[src/rtl/pc_redirect_if.sv]
// pc_redirect_if
//   Groups the fetch-PC control signals exchanged between the EX-stage
//   decision logic / pipeline control (master) and pc_redirect_unit (slave).
//
//   master -> slave : le, decision, branch_target, jal_target, jalr_target
//   slave -> master : pc_out, npc_out, if_id_flush, redirect_pending,
//                     misaligned, bad_code, redirect_count[CNT_W-1:0]
interface pc_redirect_if #(
  parameter int CNT_W = 16
);
  logic             le;
  logic [2:0]       decision;
  logic [31:0]      branch_target;
  logic [31:0]      jal_target;
  logic [31:0]      jalr_target;
  logic [31:0]      pc_out;
  logic [31:0]      npc_out;
  logic             if_id_flush;
  logic             redirect_pending;
  logic             misaligned;
  logic             bad_code;
  logic [CNT_W-1:0] redirect_count;

  modport master (
    output le, decision, branch_target, jal_target, jalr_target,
    input  pc_out, npc_out, if_id_flush, redirect_pending,
           misaligned, bad_code, redirect_count
  );

  modport slave (
    input  le, decision, branch_target, jal_target, jalr_target,
    output pc_out, npc_out, if_id_flush, redirect_pending,
           misaligned, bad_code, redirect_count
  );
endinterface

[src/rtl/pc_redirect_unit.sv]
// pc_redirect_unit
//   Owns the fetch-stage program counter. Each cycle selects sequential
//   PC+4 or a branch / JAL / JALR target from the EX-stage decision code,
//   holds a redirect that arrives during a stall until le returns, and
//   emits a registered IF/ID flush pulse aligned with the redirected PC.
//   Keeps sticky misaligned / bad_code diagnostics and a saturating
//   redirect counter.
//
//   Ports:
//     clk    - sole clock, rising edge
//     reset  - synchronous, active-high; overrides all other inputs
//     bus    - pc_redirect_if.slave (le, decision, targets in;
//              pc_out, npc_out, if_id_flush, redirect_pending,
//              misaligned, bad_code, redirect_count out)
//   All outputs come straight from registers.
module pc_redirect_unit #(
  parameter logic [31:0] RESET_PC = 32'h0000_0000,
  parameter int          CNT_W    = 16
) (
  input  logic               clk,
  input  logic               reset,
  pc_redirect_if.slave       bus
);

  typedef enum logic {RUN, HELD} state_t;

  state_t           state_q, state_d;
  logic [31:0]      pc_q, pc_d;
  logic [31:0]      npc_q, npc_d;
  logic [31:0]      hold_q, hold_d;
  logic             flush_q, flush_d;
  logic             pend_q, pend_d;
  logic             mis_q, mis_d;
  logic             bad_q, bad_d;
  logic [CNT_W-1:0] cnt_q, cnt_d;

  logic [31:0]      raw_tgt;
  logic [31:0]      tgt;
  logic             is_redir;

  function automatic logic [CNT_W-1:0] sat_inc(input logic [CNT_W-1:0] v);
    return (&v) ? v : v + CNT_W'(1);
  endfunction

  function automatic logic [31:0] align_target(input logic [31:0] t);
    return {t[31:2], 2'b00};
  endfunction

  // Decode: pick the raw target for the presented code.
  always_comb begin
    raw_tgt  = 32'h0;
    is_redir = 1'b0;
    case (bus.decision)
      3'b001: begin raw_tgt = bus.branch_target; is_redir = 1'b1; end
      3'b010: begin raw_tgt = bus.jal_target;    is_redir = 1'b1; end
      3'b011: begin raw_tgt = bus.jalr_target;   is_redir = 1'b1; end
      default: begin raw_tgt = 32'h0; is_redir = 1'b0; end
    endcase
    tgt = align_target(raw_tgt);
  end

  // Next-state / next-PC selection.
  always_comb begin
    state_d = state_q;
    pc_d    = pc_q;
    npc_d   = npc_q;
    hold_d  = hold_q;
    flush_d = 1'b0;
    pend_d  = pend_q;
    cnt_d   = cnt_q;
    // Diagnostics watch the decision input every cycle, stalled or not.
    mis_d   = mis_q | (is_redir & (|raw_tgt[1:0]));
    bad_d   = bad_q | bus.decision[2];

    case (state_q)
      RUN: begin
        if (bus.le) begin
          if (is_redir) begin
            pc_d    = tgt;
            npc_d   = tgt + 32'd4;
            flush_d = 1'b1;
            cnt_d   = sat_inc(cnt_q);
          end else begin
            pc_d  = npc_q;
            npc_d = npc_q + 32'd4;
          end
        end else if (is_redir) begin
          hold_d  = tgt;
          pend_d  = 1'b1;
          state_d = HELD;
        end
      end
      HELD: begin
        // The stalled EX instruction keeps re-presenting its code, so the
        // decision input is ignored for PC purposes until the hold drains.
        if (bus.le) begin
          pc_d    = hold_q;
          npc_d   = hold_q + 32'd4;
          flush_d = 1'b1;
          cnt_d   = sat_inc(cnt_q);
          pend_d  = 1'b0;
          state_d = RUN;
        end
      end
      default: state_d = RUN;
    endcase
  end

  always_ff @(posedge clk) begin
    if (reset) begin
      state_q <= RUN;
      pc_q    <= RESET_PC;
      npc_q   <= RESET_PC + 32'd4;
      hold_q  <= 32'h0;
      flush_q <= 1'b0;
      pend_q  <= 1'b0;
      mis_q   <= 1'b0;
      bad_q   <= 1'b0;
      cnt_q   <= '0;
    end else begin
      state_q <= state_d;
      pc_q    <= pc_d;
      npc_q   <= npc_d;
      hold_q  <= hold_d;
      flush_q <= flush_d;
      pend_q  <= pend_d;
      mis_q   <= mis_d;
      bad_q   <= bad_d;
      cnt_q   <= cnt_d;
    end
  end

  assign bus.pc_out           = pc_q;
  assign bus.npc_out          = npc_q;
  assign bus.if_id_flush      = flush_q;
  assign bus.redirect_pending = pend_q;
  assign bus.misaligned       = mis_q;
  assign bus.bad_code         = bad_q;
  assign bus.redirect_count   = cnt_q;

endmodule

[src/flat_wrapper.sv]
// flat-port wrapper written by rule: the top's interface ports become plain ports
module pc_redirect_unit_flat 
#(
  parameter logic [31:0] RESET_PC = 32'h0000_0000,
  parameter int          CNT_W    = 16
)
  (clk, reset, bus_le, bus_decision, bus_branch_target, bus_jal_target, bus_jalr_target, bus_pc_out, bus_npc_out, bus_if_id_flush, bus_redirect_pending, bus_misaligned, bus_bad_code, bus_redirect_count);
  pc_redirect_if #(.CNT_W(CNT_W)) bus_i ();
  input  logic clk;
  input  logic reset;
  input wire logic [$bits(bus_i.le)-1:0] bus_le;
  input wire logic [$bits(bus_i.decision)-1:0] bus_decision;
  input wire logic [$bits(bus_i.branch_target)-1:0] bus_branch_target;
  input wire logic [$bits(bus_i.jal_target)-1:0] bus_jal_target;
  input wire logic [$bits(bus_i.jalr_target)-1:0] bus_jalr_target;
  output wire logic [$bits(bus_i.pc_out)-1:0] bus_pc_out;
  output wire logic [$bits(bus_i.npc_out)-1:0] bus_npc_out;
  output wire logic [$bits(bus_i.if_id_flush)-1:0] bus_if_id_flush;
  output wire logic [$bits(bus_i.redirect_pending)-1:0] bus_redirect_pending;
  output wire logic [$bits(bus_i.misaligned)-1:0] bus_misaligned;
  output wire logic [$bits(bus_i.bad_code)-1:0] bus_bad_code;
  output wire logic [$bits(bus_i.redirect_count)-1:0] bus_redirect_count;
  assign bus_i.le = bus_le;
  assign bus_i.decision = bus_decision;
  assign bus_i.branch_target = bus_branch_target;
  assign bus_i.jal_target = bus_jal_target;
  assign bus_i.jalr_target = bus_jalr_target;
  assign bus_pc_out = bus_i.pc_out;
  assign bus_npc_out = bus_i.npc_out;
  assign bus_if_id_flush = bus_i.if_id_flush;
  assign bus_redirect_pending = bus_i.redirect_pending;
  assign bus_misaligned = bus_i.misaligned;
  assign bus_bad_code = bus_i.bad_code;
  assign bus_redirect_count = bus_i.redirect_count;
  pc_redirect_unit #(.RESET_PC(RESET_PC), .CNT_W(CNT_W)) u_core (.clk(clk), .reset(reset), .bus(bus_i));
endmodule
[config.mk]
export PLATFORM = ihp-sg13g2
export DESIGN_NAME = pc_redirect_unit_flat
export DESIGN_NICKNAME = d
export VERILOG_FILES = /design/src/rtl/pc_redirect_if.sv /design/src/rtl/pc_redirect_unit.sv /design/src/flat_wrapper.sv
export SDC_FILE = /design/constraint.sdc
export NUM_CORES = 1
export LEC_CHECK = 0
export BUFFER_PORTS_ARGS = -buffer_cell sg13g2_buf_2
export CAP_MARGIN = 20
export CORE_ASPECT_RATIO = 1.25
export CORE_MARGIN = 24
export CORE_UTILIZATION = 56
export CTS_CLUSTER_SIZE = 8
export DETAILED_ROUTE_END_ITERATION = 10
export PLACE_DENSITY = 0.83
export REMOVE_ABC_BUFFERS = 1
export SKIP_LAST_GASP = 1
export SYNTH_ARGS = -nofsm -noshare
export SYNTH_HDL_FRONTEND = slang
export SYNTH_SLANG_ARGS = --single-unit
[constraint.sdc]
create_clock -name clk -period 2.31 [get_ports clk]
set_clock_uncertainty 0.05 [all_clocks]
set_input_delay 0.3465 -clock clk [delete_from_list [all_inputs] [get_ports clk]]
set_output_delay 0.3465 -clock clk [all_outputs]
set_load 0.1 [all_outputs]
After elaboration in Yosys (flattened, before gate mapping)
Index checks and enable logic that the tools add are counted.

word-level totals
  register bits after elaboration = 115
  word-level logic and storage cells = 58

operators by class
  add/subtract/negate cells = 4
  equal/unequal tests = 7
  muxes and demuxes = 26
  bitwise gates (word level) = 5
  reductions and logical operators = 7

operator list
  kind                                                                      count
  32-bit two-way mux                                                        6
  32-bit case mux with 2 select lines                                       2
  32-bit by 3-bit adder with 32-bit output (second input constant)          3
  32-bit case mux with 3 select lines                                       1
  16-bit two-way mux                                                        4
  16-bit case mux with 2 select lines                                       1
  16-bit by 1-bit adder with 16-bit output (second input constant)          1
  16-bit AND reduction                                                      1
  1-bit two-way mux                                                         9
  3-bit AND reduction                                                       3
  3-bit by 2-bit equality test with 1-bit output (second input constant)    2
  2-bit inequality test (second input constant)                             3
  1-bit case mux with 2 select lines                                        3
  3-bit by 1-bit equality test with 1-bit output (second input constant)    1
  3-bit OR reduction                                                        1
  2-bit by 1-bit inequality test with 1-bit output (second input constant)  1
  1-bit NOT                                                                 2
  1-bit OR                                                                  2
  2-bit AND reduction                                                       1
  2-bit OR reduction                                                        1
  1-bit bitwise AND                                                         1

Logic depth before layout (Yosys ltp)
Gate-level depths: netlist of the first run.

  depth in word-level cells = 6
  mapped depth = 13

Worst setup path before layout of the first run
OpenSTA, ideal clock, no wires.

  path type = input to register
  from = in bus_decision[0]
  to = reg u_core.npc_q[31], in the netlist u_core.bus.npc_out[31]
  setup time = 0.126 ns
  data arrival time = 1.723 ns
  setup slack = 0.411 ns
  stages on the path = 11
  path buffers = 3
  cells stage by stage = buf_16 nor2_2 buf_8 o21ai_1 and4_1 buf_4 or4_1 or4_1 nor4_2 a21o_1 a21oi_1

on the way
  longest elaborated chain between the ends = 6
  elaborated cells between the ends (all ways) = 10

RTL lines
  item                                                                                                              RTL line                                        RTL
  from (decl)                                                                                                       flat_wrapper.sv:12                              input wire logic [$bits(bus_i.decision)-1:0] bus_decision;
  3-bit by 2-bit equality test with 1-bit output or 3-bit by 1-bit equality test with 1-bit output (tied branches)  pc_redirect_unit.sv:53                          case (bus.decision)
  32-bit case mux with 3 select lines or 3-bit OR reduction (tied branches)                                         -
  32-bit by 3-bit adder with 32-bit output or 1-bit two-way mux (tied branches)                                     pc_redirect_unit.sv:80, pc_redirect_unit.sv:53
  32-bit two-way mux (*)                                                                                            pc_redirect_unit.sv:78                          if (is_redir) begin
  32-bit two-way mux (*)                                                                                            pc_redirect_unit.sv:77                          if (bus.le) begin
  32-bit case mux with 2 select lines (*)                                                                           pc_redirect_unit.sv:75                          case (state_q)
  to (signal assigned)                                                                                              pc_redirect_unit.sv:113                         npc_q <= RESET_PC + 32'd4;
  to (signal assigned)                                                                                              pc_redirect_unit.sv:123                         npc_q <= npc_d;
  to (decl)                                                                                                         pc_redirect_unit.sv:29                          logic [31:0] npc_q, npc_d;

Every way passes the cells marked *; elsewhere a longest branch is shown, timed or not. The select of a mux whose other input is x is not followed.
A chain may end at the register's enable or synchronous reset.

Worst setup path after layout of the first run
  from = reg u_core.state_q
  to = reg u_core.npc_q[25], in the netlist u_core.bus.npc_out[25]

on the way
  longest elaborated chain between the ends = 3
  elaborated cells between the ends (all ways) = 5

RTL lines
  item                                    RTL line                 RTL
  from (decl)                             pc_redirect_unit.sv:27   state_t state_q, state_d;
  from (signal assigned)                  pc_redirect_unit.sv:121  state_q <= state_d;
  1-bit NOT                               pc_redirect_unit.sv:75
  2-bit inequality test (no source line)  -
  2-bit AND reduction (no source line)    -

Parallel ways exist; a longest one is shown, timed or not.

==> summary.md, run 1 <==
| Metric | Value |
|---|---|
| Crit path required time | 2430 ps |
| Crit path arrival time | about 2200 ps |
| Most frequent cells in the layout | 189 x buf_2, 138 x nor2_1, 111 x dfrbpq_1, 111 x tiehi, 94 x buf_1 |
| Core area | 22,600 µm² |
| Post-Syn Area | 12,900 µm² |
| Leading area contributor after synthesis | dfrbpq_1 |
| Drt first pass iters | 4 |
| Pins over their fanout limit | 1 |
| Crit-path max FO | 8 |
| Routability cong. | 0.565 |
| IO Port Bufs | around 180 |
| Row cnt | 44 |
| Chip height | 218 µm |
| Worst setup margin | about 260 ps |
| Worst-path cell chain | buf_1 -> buf_1 -> buf_2 -> nand2_1 -> and4_1 -> nor3_1 -> nand4_1 -> nor3_1 -> mux2_1 -> o21ai_1 |
| Final period util | around nine tenths |
| Die area | 40,000 µm² |
| Commonest non-fill, non-tap cell in the layout | buf_2 |
| Vias | 7,170 |
| N_taps | 0 |
| Failing checks | fanout limit |
| Detailed Place HPWL | ~27,000 µm |
| Yosys warns | 1 |
| Predominant post-synthesis flop cell | dfrbpq_1 |
| Metal3 routed WL | approximately 14,000 µm |
| Origin of the critical flop-to-flop path | u_core.state_q$_SDFF_PP0_ |
| Crit path kind | register to register |
| Starting Density | 57.2% |
| Layout Cells excl Fill | 1,211 |
| Syn_area_per_cell | 14.9 µm² |
| Sequential share of the synthesized area | 42.1% |
| I/O Pins | 186 |
| Post_cts resized | 0 |
| Final Critical Period | 2050 ps |
| Post-route ant nets | 0 |
| ANT cells | 0 |
| Post-route setup TNS | 0 ps |
| Root Buffer | buf_8 |
| Fin nets | 1,314 |
| Slew headroom | 86.2% |
| Slowest cell on crit path | nand4_1 |
| Number of max-cap violations | 0 |
| Max Fclk | 488 MHz |
| H-tree depth | 4 |
| Flops & latches, synth | 111 |
| TritonCTS clock tree | done |
| Slowest stage delay, CP | 300 ps |
| Inserted Clock Buffers | 17 |
| Vias in the first global route | 7,031 |
| Hold WC Path Type | input pin to register |
| Vias per inst | just under 6 |
| Hold_sp | bus_le |
| Worst setup EP type | register |
| # DRC | 0 |
| Clock insertion delay at the later pin of the skew report | approximately 300 ps |
| WHS Path Cells | 2 |
| Worst vdd ir | 7.65 mV |
| CTS max path bufs | 2 |
| Detailed Route WL | 32,700 µm |
| Slew Viols, Final | 0 |
| Inst Count DP | 1,193 |
| Synthesized instance count | between 800 and 900 |
| Fillers | between 1,000 and 1,500 |
| Worst slew pin tran | 346 ps |
| Yosys cell types | 39 |
| Multi-input logic area | 6490 µm² |
| DP Worst Slack | 77.6 ps |
| CP Launch Type | register |
| Initial antenna violation count | 0 |
| Share of layout cells above drive strength 1 | 19.2% |
| Post-CTS Hold Fix Bufs | 0 |
| Yosys top cell area share | around 42% |
| DR iter-0 viols | 466 |
| Hold Violations, Final | 0 |
| Final setup viols | 0 |
| Storage cell area | 5440 µm² |
| Leak pwr | 483 nW |
| Sink Count | 111 |
| Largest cells by area after synthesis | dfrbpq_1 42%, nor2_1 7.8%, a21oi_1 6.1% |
| Largest net degree at the start of global routing | 17 |
| Reg2reg path depth | 10 |
| Synth-to-layout area growth | 25.1% |
| Wire length per cell | 27.0 µm |
| Tot GR Track Use | a little over a tenth |
| PwrDens | roughly 320 nW/µm² |
| Setup bufs post-CTS | 0 |
| Clock transition at path regs | 30 ps |
| Unrepaired setup endpoints after global routing | false |
| Die X | between 150 and 200 µm |
| Metal4 wire len | roughly 2000 µm |
| CP startpoint | u_core.state_q$_SDFF_PP0_ |
| First-pass GRT wire length | 49,600 µm |
| Wl on Metal2 | 17,100 µm |
| Status | finished, violations left |
| Total gr overflow | 0 |
[state kept, by name, summed over array words and instances, names as in the netlist]
signal and flops:
u_core.bus.npc_out 30, u_core.bus.pc_out 30, u_core.bus.redirect_pending 1, u_core.bus.misaligned 1, u_core.hold_q 30, u_core.bus.if_id_flush 1
u_core.bus.redirect_count 16, u_core.state_q 1, u_core.bus.bad_code 1
[final timing paths]
kind,to,slack (ps)
min,u_core.bus.npc_out[2]$_SDFFE_PP1P_,190
min reg2reg,u_core.bus.bad_code$_SDFF_PP0_,240
max,u_core.bus.npc_out[25]$_SDFFE_PP0P_,260
max reg2reg,u_core.bus.npc_out[25]$_SDFFE_PP0P_,260
[logic make-up after synthesis]
logic type | Yosys count | synth area share [%]
AND/OR/NAND/NOR | 420 | 29.0
AO/OA/AOI/OAI | 174 | 13.1
flip-flops | 111 | 42.1
buffers and inverters | 99 | 7.56
multiplexers | 37 | 5.20
XOR/XNOR | 26 | 2.92
other | 2 | 0.112
[per-layer routing]
metal / global-route usage, % / up-vias / part of all wire [%]
Metal1: - / 3654 / -
Metal2: 28.4 / 3204 / 52
Metal3: 15.9 / 308 / 42
Metal4: 0.588 / 4 / 6.2
Metal5: 0 / - / 0.040
[report_power, final]
part,total [mW],switching (mW),internal [mW]
clock,1.59,0.553,1.04
sequential,2.75,0.0397,2.71
combinational,0.860,0.601,0.258
[Yosys cell counts (6+ instances only)]
| cell | instances |
|---|---|
| nor3_1 | 25 |
| nor4_2 | 8 |
| o21ai_1 | 45 |
| nor2_1 | 138 |
| nor2b_1 | 35 |
| nand2_1 | 69 |
| buf_2 | 17 |
| nand3_1 | 46 |
| buf_1 | 45 |
| and3_1 | 9 |
| xor2_1 | 12 |
| xnor2_1 | 14 |
| mux2_1 | 37 |
| nand4_1 | 25 |
| dfrbpq_1 | 111 |
| a22oi_1 | 30 |
| buf_4 | 11 |
| or2_1 | 6 |
| a21oi_1 | 87 |
| buf_8 | 6 |
| a221oi_1 | 8 |
| and4_1 | 12 |
| inv_1 | 17 |
| nand2b_1 | 13 |
| and2_1 | 18 |
[metrics by stage]
stage | power [mW] | hold WS (ps) | utilization [%] | instance area, µm²
global placement | 3.61 | 236 | 68.2 | 15400
floorplan | 3.32 | 230 | - | 12900
CTS | 5.22 | 176 | 71.6 | 16200
finish | 5.20 | 190 | 71.6 | 16200
detailed placement | 3.63 | 241 | 68.2 | 15400
global route | 5.35 | 175 | 71.6 | 16200
[critical path: cells and delay by family, from the launching register on]
family          cells  cell delay, ps
flops               1             260
compound gates      1              40
mux                 1             200
simple gates        5             880
buf+inv             3             500
[area by class of cell]
cell class                      instances  area share, %
Clock inverter                          1         0.0337
Timing Repair Buffer                  292           15.7
Tie cell                              115           5.16
Inverter                               18          0.640
Clock buffer                           17           4.63
Multi-Input combinational cell        657           40.2
Sequential cell                       111           33.6
Note: power is estimated with default switching activity, not from simulation.
==> run 2, diff against run 1 <==
BUFFER_PORTS_ARGS = -buffer_cell sg13g2_buf_4   (was -buffer_cell sg13g2_buf_2)
SETUP_SLACK_MARGIN = 0.2   (was not set)
==> run 2 against run 1 <==
Compared with the run above: the flow still finishes with violations (fanout limit); non-clock buffer count is 6 higher; first-iteration DRC count is 3.6% higher; hold slack worse by 21 ps; via count is 0.81% higher; die area stayed put; combinational power is 9.2% higher; routed wire length is 2.2% higher; count of clock-buffer cells in the layout stayed put.
==> summary.md, run 2 (synthesis results as in run 1) <==
| Metric | Value |
|---|---|
| Status | finished, violations left |
| Chip height | 218 µm (unchanged) |
| Worst vdd ir | 2.80 mV (-63%) |
| Pins over their fanout limit | 1 (unchanged) |
| Hold WC Path Type | input pin to register |
| Crit path required time | 2430 ps (about the same) |
| Share of layout cells above drive strength 1 | 19.8% (+0.56 points) |
| Reg2reg path depth | 9 (-1) |
| Slew headroom | 87.8% (+1.5 points) |
| Slew Viols, Final | 0 (unchanged) |
| Crit path kind | register to register |
| Metal3 routed WL | 14,200 µm (+4.6%) |
| Synth-to-layout area growth | 33.2% |
| ANT cells | 0 (unchanged) |
| Metal4 wire len | 1770 µm (-12%) |
| Reg2reg setup slack | 330 ps (+70 ps) |
| Max Fclk | 505 MHz (+3.4%) |
| Worst slew pin tran | 307 ps (-38.7 ps) |
| Number of max-cap violations | 0 (unchanged) |
| Detailed Route WL | 33,400 µm (+2.2%) |
| Detailed Place HPWL | 27,800 µm (+3.2%) |
| First-pass GRT wire length | 50,500 µm (+1.7%) |
| Failing checks | fanout limit |
| Fin nets | 1,320 (+0.46%) |
| Vias in the first global route | 7,056 (+0.36%) |
| CTS max path bufs | 2 (unchanged) |
| Final setup viols | 0 (unchanged) |
| Initial antenna violation count | 0 (unchanged) |
| Crit-path max FO | 8 (unchanged) |
| PwrDens | 307 nW/µm² (-4.7%) |
| Layout Cells excl Fill | 1,217 (+0.50%) |
| IO Port Bufs | 181 (unchanged) |
| Leak pwr | 452 nW (-6.6%) |
| H-tree depth | 4 (unchanged) |
| Inst Count DP | 1,195 (+0.17%) |
| Post-route ant nets | 0 (unchanged) |
| Total gr overflow | 0 (unchanged) |
| Die area | 40,000 µm² (unchanged) |
| Unrepaired setup endpoints after global routing | false |
| Sink Count | 111 (unchanged) |
| N_taps | 0 (unchanged) |
| Highest metal used | Metal5 |
| Clock insertion delay at the later pin of the skew report | 300 ps (about the same) |
| Hold Violations, Final | 0 (unchanged) |
| TritonCTS clock tree | done |
| Routability cong. | 0.558 (-1.3%) |
| Crit path arrival time | 2110 ps (-60 ps) |
| Row cnt | 44 (unchanged) |
| Wl on Metal2 | 17,400 µm (+1.8%) |
| Largest net degree at the start of global routing | 17 (unchanged) |
| Die X | 184 µm (unchanged) |
| Clock transition at path regs | 30 ps (about the same) |
| Core area | 22,600 µm² (unchanged) |
| Commonest non-fill, non-tap cell in the layout | buf_4 |
| Final period util | 85.8% (-2.9 points) |
| Vias per inst | 5.94 (+0.31%) |
| CP Launch Type | register |
| Post-CTS Hold Fix Bufs | 0 (unchanged) |
| Final Critical Period | 1980 ps (-66.7 ps) |
| # DRC | 0 (unchanged) |
| WHS Path Cells | 2 (unchanged) |
| Drt first pass iters | 4 (unchanged) |
| Worst Hold End | u_core.bus.npc_out[31]$_SDFFE_PP0P_ |
| Power, Total | 5.28 mW (+1.5%) |
| Most frequent cells in the layout | 188 x buf_4, 138 x nor2_1, 111 x tiehi |
| I/O Pins | 186 (unchanged) |
| Starting Density | 57.2% (unchanged) |
| Worst setup EP type | register |
| Tot GR Track Use | 11.1% (+0.26 points) |
| Origin of the critical flop-to-flop path | u_core.state_q$_SDFF_PP0_ |
| Worst reg2reg endpoint | u_core.bus.npc_out[30]$_SDFFE_PP0P_ |
| Hold_sp | reset |
| DR iter-0 viols | 483 (+3.6%) |
| Inserted Clock Buffers | 17 (unchanged) |
| Vias | 7,228 (+0.81%) |
| Wire length per cell | 27.4 µm (+1.7%) |
| Root Buffer | buf_8 |
[run 2: report_power, final]
| part | switching (mW) | internal [mW] |
|---|---|---|
| logic | 0.609 | 0.330 |
| clock network | 0.546 | 1.04 |
| registers | 0.0437 | 2.71 |
[run 2: worst max-delay path, stage by stage (launching register included)]
cell and delay [ps]:
dfrbpq_2 240, nor2b_1 120, buf_2 160, nand3_1 100, and4_1 170, or4_1 270, or4_1 320, nor4_2 230
xnor2_1 140, a21oi_1 80
[run 2: worst max-delay path by stage]
stage                                         start                                   to  slack (ps)  cells after the start
after floorplan           u_core.state_q$_SDFF_PP0_  u_core.bus.npc_out[20]$_SDFFE_PP0P_        -280                      8
after global placement              bus_decision[0]  u_core.bus.npc_out[31]$_SDFFE_PP0P_         130                     11
after detailed placement            bus_decision[0]  u_core.bus.npc_out[30]$_SDFFE_PP0P_          60                     11
after CTS                 u_core.state_q$_SDFF_PP0_  u_core.bus.npc_out[22]$_SDFFE_PP0P_         240                     11
after global routing      u_core.state_q$_SDFF_PP0_  u_core.bus.npc_out[22]$_SDFFE_PP0P_         210                     11
final                     u_core.state_q$_SDFF_PP0_  u_core.bus.npc_out[30]$_SDFFE_PP0P_         330                      9
[run 2: cell type report]
type / count / area, µm²
Clock buffer: 17 / 749
Clock inverter: 1 / 5.44
Fill cell: 1044 / 5380
Inverter: 18 / 103
Multi-Input combinational cell: 657 / 6510
Sequential cell: 111 / 5440
Tie cell: 115 / 835
Timing Repair Buffer: 298 / 3570
[run 2: repair_timing]
item,in CTS,in global routing
setup buffers,0,4
resized for setup,0,7
setup endpoints to repair,0,17
[run 2: layer usage]
metal | track usage, % | vias up
Metal1 | - | 3669
Metal2 | 28.4 | 3260
Metal3 | 16.9 | 292
Metal4 | 0.521 | 7
Metal5 | 0 | -
[run 2: per-stage QoR]
step / util, % / hold WS [ps] / setup slack, ps / area [µm²] / TNS, ps
final: 76.2 / 169 / 328 / 17200 / 0
after global routing: 76.2 / 140 / 213 / 17200 / 0
after CTS: 75.9 / 148 / 239 / 17100 / 0
after detailed placement: 72.5 / 247 / 61.7 / 16400 / 0
after global placement: 72.5 / 241 / 125 / 16400 / 0
after floorplan: - / 230 / -282 / 12900 / -4240
==> run 3, diff against run 2 <==
==> constraint.sdc (replaced) <==
create_clock -name clk -period 2.31 [get_ports clk]
set_clock_uncertainty 0.05 [all_clocks]
set_input_delay 0.462 -clock clk [delete_from_list [all_inputs] [get_ports clk]]
set_output_delay 0.462 -clock clk [all_outputs]
set_load 0.05 [all_outputs]
==> run 3 against run 2 <==
Compared with the run above: the run still ends with fanout limit unresolved; non-clock buffer count is 13 higher; hold slack better by 79 ps; critical path type unchanged; utilization up 0.48 points; count of clock-buffer cells in the layout stayed put; sequential cell count did not move; die area unchanged; cell count up 1.1%; first-iteration DRC count is 7.0% lower.
==> summary.md, run 3 (synthesis results as in run 1) <==
| Metric | Value |
|---|---|
| Largest net degree at the start of global routing | 17 (unchanged) |
| Drt first pass iters | 5 (+1) |
| Layout Cells excl Fill | 1,230 (+1.1%) |
| Chip height | 218 µm (unchanged) |
| Root Buffer | buf_8 |
| Crit path kind | register to register |
| Initial antenna violation count | 0 (unchanged) |
| Detailed Route WL | 33,400 µm (+0.19%) |
| Slew Viols, Final | 0 (unchanged) |
| Die X | 184 µm (unchanged) |
| Clock insertion delay at the later pin of the skew report | 300 ps (about the same) |
| IO Port Bufs | 181 (unchanged) |
| Worst slew pin tran | 279 ps (-28.4 ps) |
| First-pass GRT wire length | 50,700 µm (+0.43%) |
| Clock transition at path regs | 30 ps (about the same) |
| DR iter-0 viols | 449 (-7.0%) |
| Multi-input logic area | 6490 µm² (-0.28%) |
| Inserted Clock Buffers | 17 (unchanged) |
| Worst vdd ir | 4.78 mV (+71%) |
| CP Launch Type | register |
| Leak pwr | 435 nW (-3.6%) |
| Crit path arrival time | 2130 ps (+20 ps) |
| Die area | 40,000 µm² (unchanged) |
| Vias in the first global route | 7,220 (+2.3%) |
| Sink Count | 111 (unchanged) |
| Core area | 22,600 µm² (unchanged) |
| Final period util | 86.7% (+0.94 points) |
| Crit path buf inv count | 4 (+3) |
| Hold Violations, Final | 0 (unchanged) |
| Vias | 7,291 (+0.87%) |
| Fin nets | 1,333 (+0.98%) |
| Pins over their fanout limit | 1 (unchanged) |
| N_taps | 0 (unchanged) |
| Post-route ant nets | 0 (unchanged) |
| Row cnt | 44 (unchanged) |
| # DRC | 0 (unchanged) |
| Number of max-cap violations | 0 (unchanged) |
| Slowest cell on crit path | or4_1 |
| Storage cell area | 5440 µm² (about the same) |
| ANT cells | 0 (unchanged) |
| Status | finished, violations left |
| CTS max path bufs | 2 (unchanged) |
| Vias per inst | 5.93 (-0.19%) |
| Max Fclk | 499 MHz (-1.1%) |
| Inst Count DP | 1,210 (+1.3%) |
| Commonest non-fill, non-tap cell in the layout | buf_4 |
| Routability cong. | 0.566 (+1.4%) |
| Worst setup EP type | register |
| I/O Pins | 186 (unchanged) |
| TritonCTS clock tree | done |
| H-tree depth | 4 (unchanged) |
| Detailed Place HPWL | 27,800 µm (-0.18%) |
| Hold WC Path Type | register to register |
| Share of layout cells above drive strength 1 | 19.1% (-0.70 points) |
| Slowest stage delay, CP | 280 ps (-40 ps) |
| Post-CTS Hold Fix Bufs | 0 (unchanged) |
| Final Critical Period | 2000 ps (+21.6 ps) |
| Final core utilization | 76.7% (+0.48 points) |
| Final setup viols | 0 (unchanged) |
| Crit-path max FO | 8 (unchanged) |
| PwrDens | 297 nW/µm² (-3.1%) |
| Most frequent cells in the layout | 182 x buf_4, 138 x nor2_1, 111 x buf_1, 111 x dfrbpq_1, 111 x tiehi |
| Starting Density | 57.2% (unchanged) |
| Slew headroom | 88.9% (+1.1 points) |
| Synth-to-layout area growth | 34.1% |
| Worst-path cell chain | buf_2 -> buf_2 -> buf_1 -> nor2b_1 -> o21ai_1 -> nand4_1 -> nand4_1 -> or4_1 -> buf_1 -> nor4_2 -> xnor2_1 -> a21oi_1 |
| CP delay by family, top | simple AND/OR/NAND/NOR gates |
| Total gr overflow | 0 (unchanged) |
| Fillers | 1,075 (+3.0%) |
| Crit path required time | 2430 ps (about the same) |
| Unrepaired setup endpoints after global routing | true |
| Tot GR Track Use | 11.2% (+0.044 points) |
| Wire length per cell | 27.2 µm (-0.87%) |
| Failing checks | fanout limit |
-- run 3: cell count changes in the layout (fill, tap and decap cells not counted) --
cell	change
dfrbpq_2	-1
dfrbpq_1	+1
nor4_2	-1
nor3_1	+1
nor3_2	-1
buf_4	-6
buf_1	+16
buf_8	+5
buf_2	-2
nor4_1	+1
-- run 3: stage by stage --
step | TNS, ps | hold slack, ps | instance area [µm²] | total power, mW | worst slack, ps
global route | 0 | 268 | 17300 | 5.30 | 193
finish | 0 | 249 | 17300 | 5.15 | 307
floorplan | -7630 | 230 | 12900 | 3.18 | -282
global placement | 0 | 240 | 16500 | 3.56 | 76.7
detailed placement | 0 | 245 | 16500 | 3.57 | 9.85
CTS | 0 | 254 | 17300 | 5.16 | 247
-- run 3: report_power, final --
part | switching, mW | internal [mW]
Clock | 0.551 | 1.04
Sequential | 0.0428 | 2.71
Combinational | 0.472 | 0.332
-- run 3: layer usage --
layer   GRT usage, %  share of wire, %  wire, µm  vias to the layer above
Metal2          29.2                52     17400                     3280
Metal3          16.7                42     14100                      302
Metal1             -                 -         -                     3704
Metal5             0              0.15        51                        -
Metal4         0.144               5.6      1880                        5
-- run 3: what timing repair did --
item	CTS	global route
setup buffers	0	2
endpoints found under the setup margin	0	3
resized for setup	0	2
-- run 3: cell type report --
| type | instances | area share, % |
|---|---|---|
| Multi-Input combinational cell | 657 | 37.5 |
| Inverter | 18 | 0.597 |
| Timing Repair Buffer | 311 | 21.3 |
| Sequential cell | 111 | 31.4 |
| Clock inverter | 1 | 0.0314 |
| Clock buffer | 17 | 4.33 |
| Tie cell | 115 | 4.82 |
-- run 3: path summary, 6_finish.rpt --
| path | endpoint | depth (start not counted) | slack, ps | start |
|---|---|---|---|---|
| worst min register to register | u_core.bus.bad_code$_SDFF_PP0_ | 2 | 250 | u_core.bus.bad_code$_SDFF_PP0_ |
| worst max-delay path | u_core.bus.npc_out[27]$_SDFFE_PP0P_ | 12 | 310 | u_core.state_q$_SDFF_PP0_ |
| worst max register to register | u_core.bus.npc_out[27]$_SDFFE_PP0P_ | 12 | 310 | u_core.state_q$_SDFF_PP0_ |
| worst min-delay path | u_core.bus.bad_code$_SDFF_PP0_ | 2 | 250 | u_core.bus.bad_code$_SDFF_PP0_ |
-- run 3: worst register-to-register path, stage by stage, from the launching register on --
cell and delay, ps:
dfrbpq_1 220, buf_2 130, buf_2 130, buf_1 120
nor2b_1 110, o21ai_1 80, nand4_1 100, nand4_1 180
or4_1 280, buf_1 110, nor4_2 160, xnor2_1 120
a21oi_1 90
